## config.mk

```make
export PLATFORM = ihp-sg13g2
export DESIGN_NAME = braille_sequencer
export DESIGN_NICKNAME = d
export VERILOG_FILES = /design/src/rtl/braille_sequencer.sv
export SDC_FILE = /design/constraint.sdc
export NUM_CORES = 1
export LEC_CHECK = 0
export BUFFER_PORTS_ARGS = -buffer_cell sg13g2_buf_2
export CORE_MARGIN = 24
export CORE_UTILIZATION = 39
export CTS_BUF_LIST = sg13g2_buf_2
export CTS_CLUSTER_DIAMETER = 60
export CTS_CLUSTER_SIZE = 7
export DETAILED_ROUTE_END_ITERATION = 10
export SLEW_MARGIN = 40
export SYNTH_ARGS = -nofsm -noshare
export SYNTH_HDL_FRONTEND = slang
export SYNTH_SLANG_ARGS = --single-unit
```

## constraint.sdc

```tcl
create_clock -name clk_i -period 1.7 [get_ports clk_i]
set_input_delay 0.34 -clock clk_i [delete_from_list [all_inputs] [get_ports clk_i]]
set_output_delay 0.34 -clock clk_i [all_outputs]
set_load 0.005 [all_outputs]
```

## src/rtl/braille_sequencer.sv

```systemverilog
// braille_sequencer: 4-entry character FIFO feeding a timed Braille cell display.
// Display outputs are registered one cycle behind the FSM, so a cell appears two edges after its accept.
module braille_sequencer #(
  parameter int unsigned HOLD_CYCLES = 50000,
  parameter int unsigned GAP_CYCLES  = 10000,
  parameter int unsigned DEPTH       = 4
) (
  input  logic       clk_i,
  input  logic       rst_n_i,
  input  logic       in_valid_i,
  output logic       in_ready_o,
  input  logic [7:0] in_char_i,
  input  logic       pause_i,
  output logic [5:0] dec_bits_o,
  output logic       dec_en_o,
  output logic       char_done_o,
  output logic       busy_o,
  output logic [2:0] fifo_count_o,
  output logic       err_o
);
  typedef enum logic [1:0] {IDLE, SHOW, GAP} state_t;
  localparam logic [15:0] HOLD_LAST = 16'(HOLD_CYCLES - 1);
  localparam logic [15:0] GAP_LAST  = 16'(GAP_CYCLES == 0 ? 0 : GAP_CYCLES - 1);
  state_t      state_q, state_d;
  logic [15:0] cnt_q, cnt_d;
  logic [5:0]  mem_q [4];
  logic [1:0]  wr_q, rd_q;
  logic [2:0]  count_q;
  logic [5:0]  cell_q, dec_bits_q;
  logic        dec_en_q, char_done_q, err_q;
  logic        accept, push, pop, done;
  assign in_ready_o   = count_q < 3'(DEPTH);
  assign accept       = in_valid_i && in_ready_o;
  assign push         = accept && !in_char_i[7];
  assign dec_bits_o   = dec_bits_q;
  assign dec_en_o     = dec_en_q;
  assign char_done_o  = char_done_q;
  assign fifo_count_o = count_q;
  assign err_o        = err_q;
  assign busy_o       = state_q != IDLE || count_q != 0 || dec_en_q;
  always_comb begin
    state_d = state_q;
    cnt_d   = cnt_q;
    pop     = 1'b0;
    done    = 1'b0;
    case (state_q)
      IDLE: if (count_q != 0) begin
        pop     = 1'b1;
        state_d = SHOW;
        cnt_d   = '0;
      end
      SHOW: if (!pause_i) begin
        if (cnt_q == HOLD_LAST) begin
          done  = 1'b1;
          cnt_d = '0;
          if (GAP_CYCLES != 0) state_d = GAP;
          else if (count_q != 0) pop = 1'b1;
          else state_d = IDLE;
        end else cnt_d = cnt_q + 16'd1;
      end
      GAP: if (!pause_i) begin
        if (cnt_q == GAP_LAST) begin
          cnt_d   = '0;
          pop     = count_q != 0;
          state_d = count_q != 0 ? SHOW : IDLE;
        end else cnt_d = cnt_q + 16'd1;
      end
      default: state_d = IDLE;
    endcase
  end
  always_ff @(posedge clk_i) begin
    if (push) mem_q[wr_q] <= in_char_i[5:0];
  end
  always_ff @(posedge clk_i or negedge rst_n_i) begin
    if (!rst_n_i) begin
      state_q     <= IDLE;
      cnt_q       <= '0;
      wr_q        <= '0;
      rd_q        <= '0;
      count_q     <= '0;
      cell_q      <= '0;
      dec_bits_q  <= '0;
      dec_en_q    <= 1'b0;
      char_done_q <= 1'b0;
      err_q       <= 1'b0;
    end else begin
      state_q     <= state_d;
      cnt_q       <= cnt_d;
      wr_q        <= wr_q + 2'(push);
      rd_q        <= rd_q + 2'(pop);
      count_q     <= count_q + 3'(push) - 3'(pop);
      if (pop) cell_q <= mem_q[rd_q];
      dec_en_q    <= state_q == SHOW;
      dec_bits_q  <= state_q == SHOW ? cell_q : '0;
      char_done_q <= done;
      err_q       <= err_q | (accept & in_char_i[7]);
    end
  end
endmodule
```

### Word level (Yosys, flattened, before mapping)

Memory sizes are Yosys's and may differ from the RTL's. A register that Yosys moved wholly into a read port is not among the register bits.
Index checks and enable logic that the tools add are counted.
Widths: inputs -> output; s select.

* bits in registers: 34
* RAM bits: 24
* bits of input ports: 12
* logic and storage cells: 62
* memories: 1

* $add $sub $neg: 5
* $lt $le $gt $ge: 1
* equality and inequality tests: 9
* multiplexer cells: 23
* bitwise logic cells: 2
* reductions and logical operators: 12

Memories
* mem_q: words 4, bits a word 6, rd ports 1, clocked after Yosys merged registers in 1, wr ports 1, line 26 `logic [5:0] mem_q [4];`

Operators with widths (number)
* $mux 16: 5
* $pmux 16 s3: 1
* $add 16x1->16 const B: 1
* $eq 16x14->1 const B: 1
* $eq 16x16->1 const B: 1
* $mux 2: 5
* $ne 2x2->1 const B: 5
* $mux 1: 9
* $mux 6: 1
* $pmux 2 s3: 1
* $reduce_bool 3->1: 2
* $reduce_and 5->1: 1
* $add 2x1->2: 2
* $reduce_and 4->1: 1
* $add 3x1->3: 1
* $lt 3x3->1 const B: 1
* $sub 3x1->3: 1
* $eq 2x1->1 const B: 1
* $eq 2x2->1 const B: 1
* $logic_and 1x1->1: 2
* $logic_not 1->1: 2
* $logic_not 2->1: 1
* $logic_or 1x1->1: 2
* $pmux 1 s2: 1
* 3 further kinds: 3

### Longest topological paths before layout

Gate-level depths: netlist of run 1.

* depth after elaboration: 5
* mapped depth: 7
* mapped depth without buffers: 5

### Worst setup path before layout of run 1

Ideal clock, no wire load.

* path kind: register -> register
* start point: register cnt_q[0]
* end point: register cell_q[0] (read register of mem_q)
* library setup time: 0.122 ns
* arrival time: 1.129 ns
* required time: 1.578 ns
* slack: 0.449 ns
* cell stages (with the launch flop): 6
* buffers on the path: 0
* period minus slack after synthesis: 1.251 ns
* cells stage by stage: dfrbpq_1 -> nand4_1 -> nor4_2 -> a21oi_2 -> nor2_2 -> mux2_1

* word-level cells in the longest chain between the ends: 4

Ends and longest elaborated chain
* from (decl): line 25 `logic [15:0] cnt_q, cnt_d;`
* from (signal assigned): line 88 `cnt_q <= cnt_d;`
* $eq 16x14->1: line 62 `if (cnt_q == GAP_LAST) begin`
* $mux 1: line 62
* $mux 1: line 61 `GAP: if (!pause_i) begin`
* $pmux 1 s2: line 46 `case (state_q)`
* to (decl): line 29 `logic [5:0] cell_q, dec_bits_q;`

Every way passes these cells.
A chain may end at the register's enable or synchronous reset.

### Worst setup path in the final report of run 1

* start point: register count_q[0] (netlist: fifo_count_o[0])
* end point: output busy_o

* word-level cells in the longest chain between the ends: 3

Ends and longest elaborated chain
* from (decl): line 28 `logic [2:0] count_q;`
* from (signal assigned): line 91 `count_q <= count_q + 3'(push) - 3'(pop);`
* $reduce_bool 3->1: line 40 `assign busy_o = state_q != IDLE || count_q != 0 || dec_en_q;`
* $logic_or 1x1->1 (2 in a row): line 40
* to (decl): line 17 `output logic busy_o,`

Every way passes these cells.

==> results of run 1 <==
==> state kept, by name, summed over array words and instances, names as in the netlist <==
| signal | cells |
|---|---|
| cell_q | 6 |
| char_done_o | 1 |
| cnt_q | 16 |
| dec_bits_o | 6 |
| dec_en_o | 1 |
| err_o | 1 |
| fifo_count_o | 3 |
| mem_q | 24 |
| rd_q | 2 |
| state_q | 2 |
| wr_q | 2 |
==> final cells by class <==
class,count,area share
clock buffer,17,0.0256
inverter,11,0.00995
multi-input combinational,167,0.359
sequential,64,0.521
tie,24,0.0289
timing repair buffer,40,0.0558
==> Yosys cell counts (all sizes together) (6+ instances only) <==
master	n	share of area
nor3	10	0.019
mux4	6	0.042
inv	11	0.011
a21o	6	0.014
nand4	6	0.012
mux2	31	0.10
buf	6	0.0081
xnor2	11	0.030
nor4	7	0.016
nand3	6	0.010
a21oi	7	0.013
and2	8	0.013
dfrbpq	64	0.58
nor2	16	0.023
o21ai	9	0.015
nand2	13	0.017
==> through the flow <==
step                hold slack, ns  area [um2]  total power (W)  cells
floorplan                    0.254        5570          0.00227    272
global placement             0.264        5860          0.00232    306
detailed placement           0.267        5860          0.00233    306
CTS                          0.200        6020          0.00282    323
global route                 0.163        6020          0.00291    323
finish                       0.219        6020          0.00280    323
==> power by group through the flow <==
| stage | registers [W] | logic, W | clock network (W) |
|---|---|---|---|
| after global placement | 0.00219 | 0.000136 | 0 |
| after global routing | 0.00216 | 0.000159 | 0.000592 |
| after floorplan | 0.00218 | 0.0000920 | 0 |
| after CTS | 0.00216 | 0.000139 | 0.000524 |
| final | 0.00216 | 0.000139 | 0.000504 |
| after detailed placement | 0.00219 | 0.000138 | 0 |
==> placed cells by master (no fill, tap or decap) <==
| cell | n |
|---|---|
| dfrbpq_1 | 64 |
| buf_2 | 42 |
| mux2_1 | 31 |
| tiehi | 24 |
| buf_1 | 15 |
| nor2_1 | 14 |
| nand2_1 | 13 |
| inv_1 | 11 |
| xnor2_1 | 11 |
| o21ai_1 | 9 |
| and2_1 | 8 |
| nor3_1 | 8 |
| nand4_1 | 6 |
| nor4_1 | 6 |
| a21oi_1 | 6 |
| nand3_1 | 6 |
| a21o_1 | 6 |
| mux4_1 | 6 |
| xor2_1 | 5 |
| nand3b_1 | 4 |
| a22oi_1 | 4 |
| or3_1 | 3 |
| or2_1 | 3 |
| and3_1 | 3 |
| and4_1 | 3 |
| or4_1 | 2 |
| nor2_2 | 2 |
| nor2b_1 | 2 |
| nand2b_1 | 2 |
| nor3_2 | 2 |
| nor4_2 | 1 |
| a21oi_2 | 1 |
==> how the worst min path moves through the flow <==
stage | end | slack (ns) | depth (start not counted)
after floorplan | dec_bits_o[0]$_DFF_PN0_ | 0.25 | 1
after global placement | dec_bits_o[1]$_DFF_PN0_ | 0.26 | 1
after detailed placement | dec_bits_o[3]$_DFF_PN0_ | 0.27 | 1
after CTS | err_o$_DFF_PN0_ | 0.20 | 2
after global routing | err_o$_DFF_PN0_ | 0.16 | 2
final | err_o$_DFF_PN0_ | 0.22 | 2
==> layer usage <==
layer / up-vias / global-route usage / wire length [um]
Metal1: 1069 / - / -
Metal2: 855 / 0.105 / 4310
Metal3: 27 / 0.0725 / 3810
Metal4: 0 / 0 / 153
Metal5: - / 0 / 0
==> cells by family (layout without fill, tap and decap cells) <==
group	after synthesis	after routing	synth area share
AO/OA/AOI/OAI	26	26	0.0500
XOR/XNOR	16	16	0.0430
buffers and inverters	17	68	0.0191
flip-flops	64	64	0.580
multiplexers	37	37	0.146
other	1	24	0.00134
AND/OR/NAND/NOR	88	88	0.160
==> results.yml, run 1 <==
timing:
  finClkSkew_ns: 0.00599
  fanout_violations: 1
  fin_crit_sh: 0.843
  relSlewSlack: 0.868
  fin_tns_setup_ns: 0
  fin_crit_ns: 1.43
  finalHoldViolCount: 0
  setup-violations-final: 0
  rsz0062_at_grt: "no"
  fin_ws_ns: 0.268
  maxSlewViolCount: 0
  worst_pin_slew_ns: 0.331
  max_freq_mhz: 698
critical_path:
  crit_fanout: 8
  worstPathCellList: "buf_1, nor3_1, nand3b_1, buf_2"
  worst_r2r_endpoint: "cell_q[5]$_DFFE_PN0P_"
  r2r_slack_ns: 0.29
  arrival_ns: 1.09
  worstReg2RegStart: "cnt_q[10]$_DFFE_PN0P_"
  worst_path_largest_cell_delay_ns: 0.23
  cp.required_ns: 1.36
  crit_end: "busy_o"
  path_depth: 4
  crit_buf_inv: 2
  critPathLaunchType: "flop"
  cp_top_family: "simple AND/OR/NAND/NOR gates"
  endpoint_kind: "output pin"
  setup.worst_path.class: "reg -> out"
  rr_worst_depth: 5
  slowest_stage: "nor3_1"
  startpoint: "fifo_count_o[0]$_DFF_PN0_"
pwr:
  power_frac_seq: 0.771
  pwr-share-clk: 0.180
  power.switching_w: 0.000436
  vdd_drop_max_uv: 3760
  cellInternalPower_w: 0.00237
  power_density_nw_per_um2: 466
  p_leak_nw: 480
  comb_power_share: 0.049
  sw_frac_of_total: 0.155
detailed_routing:
  drc: 0
  drt.antenna.violating_nets: 0
  drt_iter0_markers: 65
  via_per_inst: 6.04
  num_vias: 1951
  routed_wl_um: 8280
  drt-pass1-iter-count: 4
  wl_per_cell_um: 25.6
clock_network:
  clock_latency_ns: 0.32
  path_clk_slew_ns: 0.06
  cts-buffers-inserted: 17
  htree_levels: 4
  cts_setup_buffers: 0
  clockBufferDepth: 2
  clock-root-buffer: "buf_2"
  hold_buffers: 0
  cts_num_sinks: 64
  cts_resized: 0
  cts_tree: "built"
placed_design:
  dp_slack_ns: 0.212
  portBuffers: 24
  gp_congestion: 0.464
  dp.final_hpwl_um: 6340
global_routing:
  antenna_found_initial: 0
  grt_max_degree: 17
  grt_pass1_vias: 2112
  grt_use_total: 0.0434
  overflow: 0
  grt_pass1_wl_um: 13600
layout:
  area_delta_synth_final_pct: 11.3
  n_antenna_cell: 0
  regArea_um2: 3140
  fillerInstances: 788
  multi_input_area_um2: 2160
  final_util: 0.451
  finalNetCount: 337
  drive_above_1_share: 0.149
min_path:
  holdCritPathClass: "in -> reg"
  hold_path_startpoint: "in_char_i[7]"
run_status:
  violations: "max-fanout violations"
  outcome: "finished, violations left"
yosys:
  ys_types: 31
  syn_area_um2: 5410
  synth_ff_type: "dfrbpq_1"
  synth_warnings: 1
  avgSynthCellArea_um2: 21.7
  syn-instance-count: 249
  seq_area_frac_synth: 0.580
  ys_ff_latch: 64
die:
  core_um2: 13300
  ios: 26
  initial_utilization: 0.405
  tap_cells: 0
  die_area_um2: 27500
  die_w_um: 166
  row_count: 30
  chipHeight_um: 166
job:
  drv_cap: 0
No activity file was read; power rests on OpenSTA's default activity.
==> run 2: changes to the inputs <==
--- a/config.mk
+++ b/config.mk
@@ -5,6 +5,7 @@
 export SDC_FILE = /design/constraint.sdc
 export NUM_CORES = 1
 export LEC_CHECK = 0
+export ABC_AREA = 1
 export BUFFER_PORTS_ARGS = -buffer_cell sg13g2_buf_2
 export CORE_MARGIN = 24
 export CORE_UTILIZATION = 39
==> constraint.sdc (replaced) <==
create_clock -name clk_i -period 1.4 [get_ports clk_i]
set_input_delay 0.28 -clock clk_i [delete_from_list [all_inputs] [get_ports clk_i]]
set_output_delay 0.28 -clock clk_i [all_outputs]
set_load 0.005 [all_outputs]
==> results.yml, run 2 <==
timing:
  fanout_violations: 1
  finalHoldViolCount: 0
  relSlewSlack: 0.886
  max_freq_mhz: 797
  maxSlewViolCount: 0
  rsz0062_at_grt: "no"
  fin_crit_ns: 1.25
  setup-violations-final: 0
  fin_crit_sh: 0.896
  fin_ws_ns: 0.146
  finClkSkew_ns: 0.00758
  fin_tns_setup_ns: 0
  worst_pin_slew_ns: 0.286
critical_path:
  crit_buf_inv: 1
  worstPathCellList: "nand2b_2, nor2_1, nand3b_1, buf_2"
  r2r_slack_ns: 0.15
  endpoint_kind: "output pin"
  critPathLaunchType: "flop"
  crit_fanout: 4
  slowest_stage: "dfrbpq_1"
  setup.worst_path.class: "reg -> out"
  cp.required_ns: 1.12
  cp_top_family: "simple AND/OR/NAND/NOR gates"
  worst_path_largest_cell_delay_ns: 0.21
  startpoint: "fifo_count_o[1]$_DFF_PN0_"
  arrival_ns: 0.97
  worstReg2RegStart: "cnt_q[0]$_DFFE_PN0P_"
detailed_routing:
  num_vias: 2248
  routed_wl_um: 8220
  drt-pass1-iter-count: 4
  drt_iter0_markers: 61
  drt.antenna.violating_nets: 0
  wl_per_cell_um: 20.0
  drc: 0
  via_per_inst: 5.46
yosys:
  syn_area_um2: 5410
  synth_common_cells: "64 x dfrbpq_1, 55 x o21ai_1, 46 x nand2_1, 43 x inv_1, 32 x nor2_1"
  netlist_top_cells_area: "dfrbpq_1 58%, o21ai_1 9.2%, nand2_1 6.2%, inv_1 4.3%, nor2_1 4.3%"
  avgSynthCellArea_um2: 16.2
  synth_ff_type: "dfrbpq_1"
  synth_top_area_frac: 0.580
  synth_warnings: 1
  synth_most_common_cell: "dfrbpq_1"
  ys_ff_latch: 64
  seq_area_frac_synth: 0.580
  syn-instance-count: 334
  synth_largest_area_cell: "dfrbpq_1"
  ys_types: 30
global_routing:
  grtUsagemetal4: 0
  antenna_found_initial: 0
  grt_max_degree: 17
  grt-busiest-layer: "Metal2"
  overflow: 0
  use_metal3: 0.0689
  grt_use_total: 0.0432
  grtUsagemetal2: 0.108
  grt_pass1_wl_um: 13700
  grt_pass1_vias: 2364
clock_network:
  htree_levels: 4
  cts-buffers-inserted: 17
  clockBufferDepth: 2
  clock_latency_ns: 0.32
  clock-root-buffer: "buf_2"
  cts_tree: "built"
  cts_num_sinks: 64
  path_clk_slew_ns: 0.05
die:
  chipHeight_um: 166
  initial_utilization: 0.405
  ios: 26
  die_w_um: 166
  die_area_um2: 27500
  row_count: 30
  core_um2: 13300
  tap_cells: 0
layout:
  largestRegisters: "mem_q (24), cnt_q (16)"
  layout_common_cells: "64 x dfrbpq_1, 55 x o21ai_1, 45 x nand2_1"
  finalNetCount: 426
  n_antenna_cell: 0
  largest_register: "mem_q"
  drive_above_1_share: 0.165
  area_delta_synth_final_pct: 12.1
  largest_reg_flops: 24
  layout_commonest_cell: "dfrbpq_1"
pwr:
  p_leak_nw: 476
  power_density_nw_per_um2: 936
  totalPowerFinal_w: 0.00567
  vdd_drop_max_uv: 7760
placed_design:
  dp.final_hpwl_um: 6440
  gp_congestion: 0.461
  dp_slack_ns: 0.0982
  portBuffers: 24
run_status:
  outcome: "finished, violations left"
  violations: "max-fanout violations"
min_path:
  holdCritPathClass: "in -> reg"
  hold_path_startpoint: "pause_i"
job:
  drv_cap: 0
run 2: worst reg2reg max path, delay by kind of cell (launching register included):
family / cells / stage delay, ns
compound gates: 1 / 0.04
buf+inv: 2 / 0.25
flops: 1 / 0.20
simple gates: 7 / 0.62
run 2: final cells by class:
class,count,area [um2]
clock buffers,17,154
inverters,46,267
repair buffers,46,390
multi-input cells,215,1940
fillers,815,7280
flip-flops and latches,64,3140
tie cells,24,174
run 2: cell families after synthesis:
kind of cell              after synthesis  share of synthesized area
and+or+nand+nor                       136                      0.216
AOI/OAI and AO/OA                      73                      0.126
DFF                                    64                      0.580
buffers and inverters                  54                     0.0604
xor gates and xnor gates                6                     0.0161
other                                   1                    0.00134
run 2: final timing paths:
kind / to / cells past startpoint
max in group asynchronous: cnt_q[8]$_DFFE_PN0P_ / 2
min in group asynchronous: cnt_q[3]$_DFFE_PN0P_ / 1
setup reg to reg: cell_q[2]$_DFFE_PN0P_ / 10
hold / removal: char_done_o$_DFF_PN0_ / 2
hold reg to reg: dec_bits_o[0]$_DFF_PN0_ / 2
setup / recovery: busy_o / 4
run 2: per-stage QoR:
step | std cells | hold slack, ns | cell area (um2) | util
2_1_floorplan | 357 | 0.256 | 5570 | -
3_3_place_gp | 395 | 0.269 | 5900 | 0.443
3_5_place_dp | 395 | 0.272 | 5900 | 0.443
4_1_cts | 412 | 0.113 | 6060 | 0.454
5_1_grt | 412 | 0.0874 | 6060 | 0.454
6_report | 412 | 0.131 | 6060 | 0.454
run 2: power by group:
| part | internal (W) | total, W | switching (W) |
|---|---|---|---|
| registers | 0.00336 | 0.00359 | 0.000229 |
| clock network | 0.000235 | 0.000607 | 0.000372 |
| logic | 0.000580 | 0.00147 | 0.000893 |
| total | 0.00418 | 0.00567 | 0.00150 |
run 2: repair_timing:
action	4_1_cts	5_1_grt
setup buffers	0	0
endpoints found under the setup margin	0	5
gates resized for setup	0	1
hold buffers	0	0
run 2: routing by layer:
| metal | routed length, um | vias to the layer above |
|---|---|---|
| Metal1 | - | 1260 |
| Metal2 | 4650 | 967 |
| Metal3 | 3500 | 21 |
| Metal4 | 76 | 0 |
| Metal5 | 0 | - |
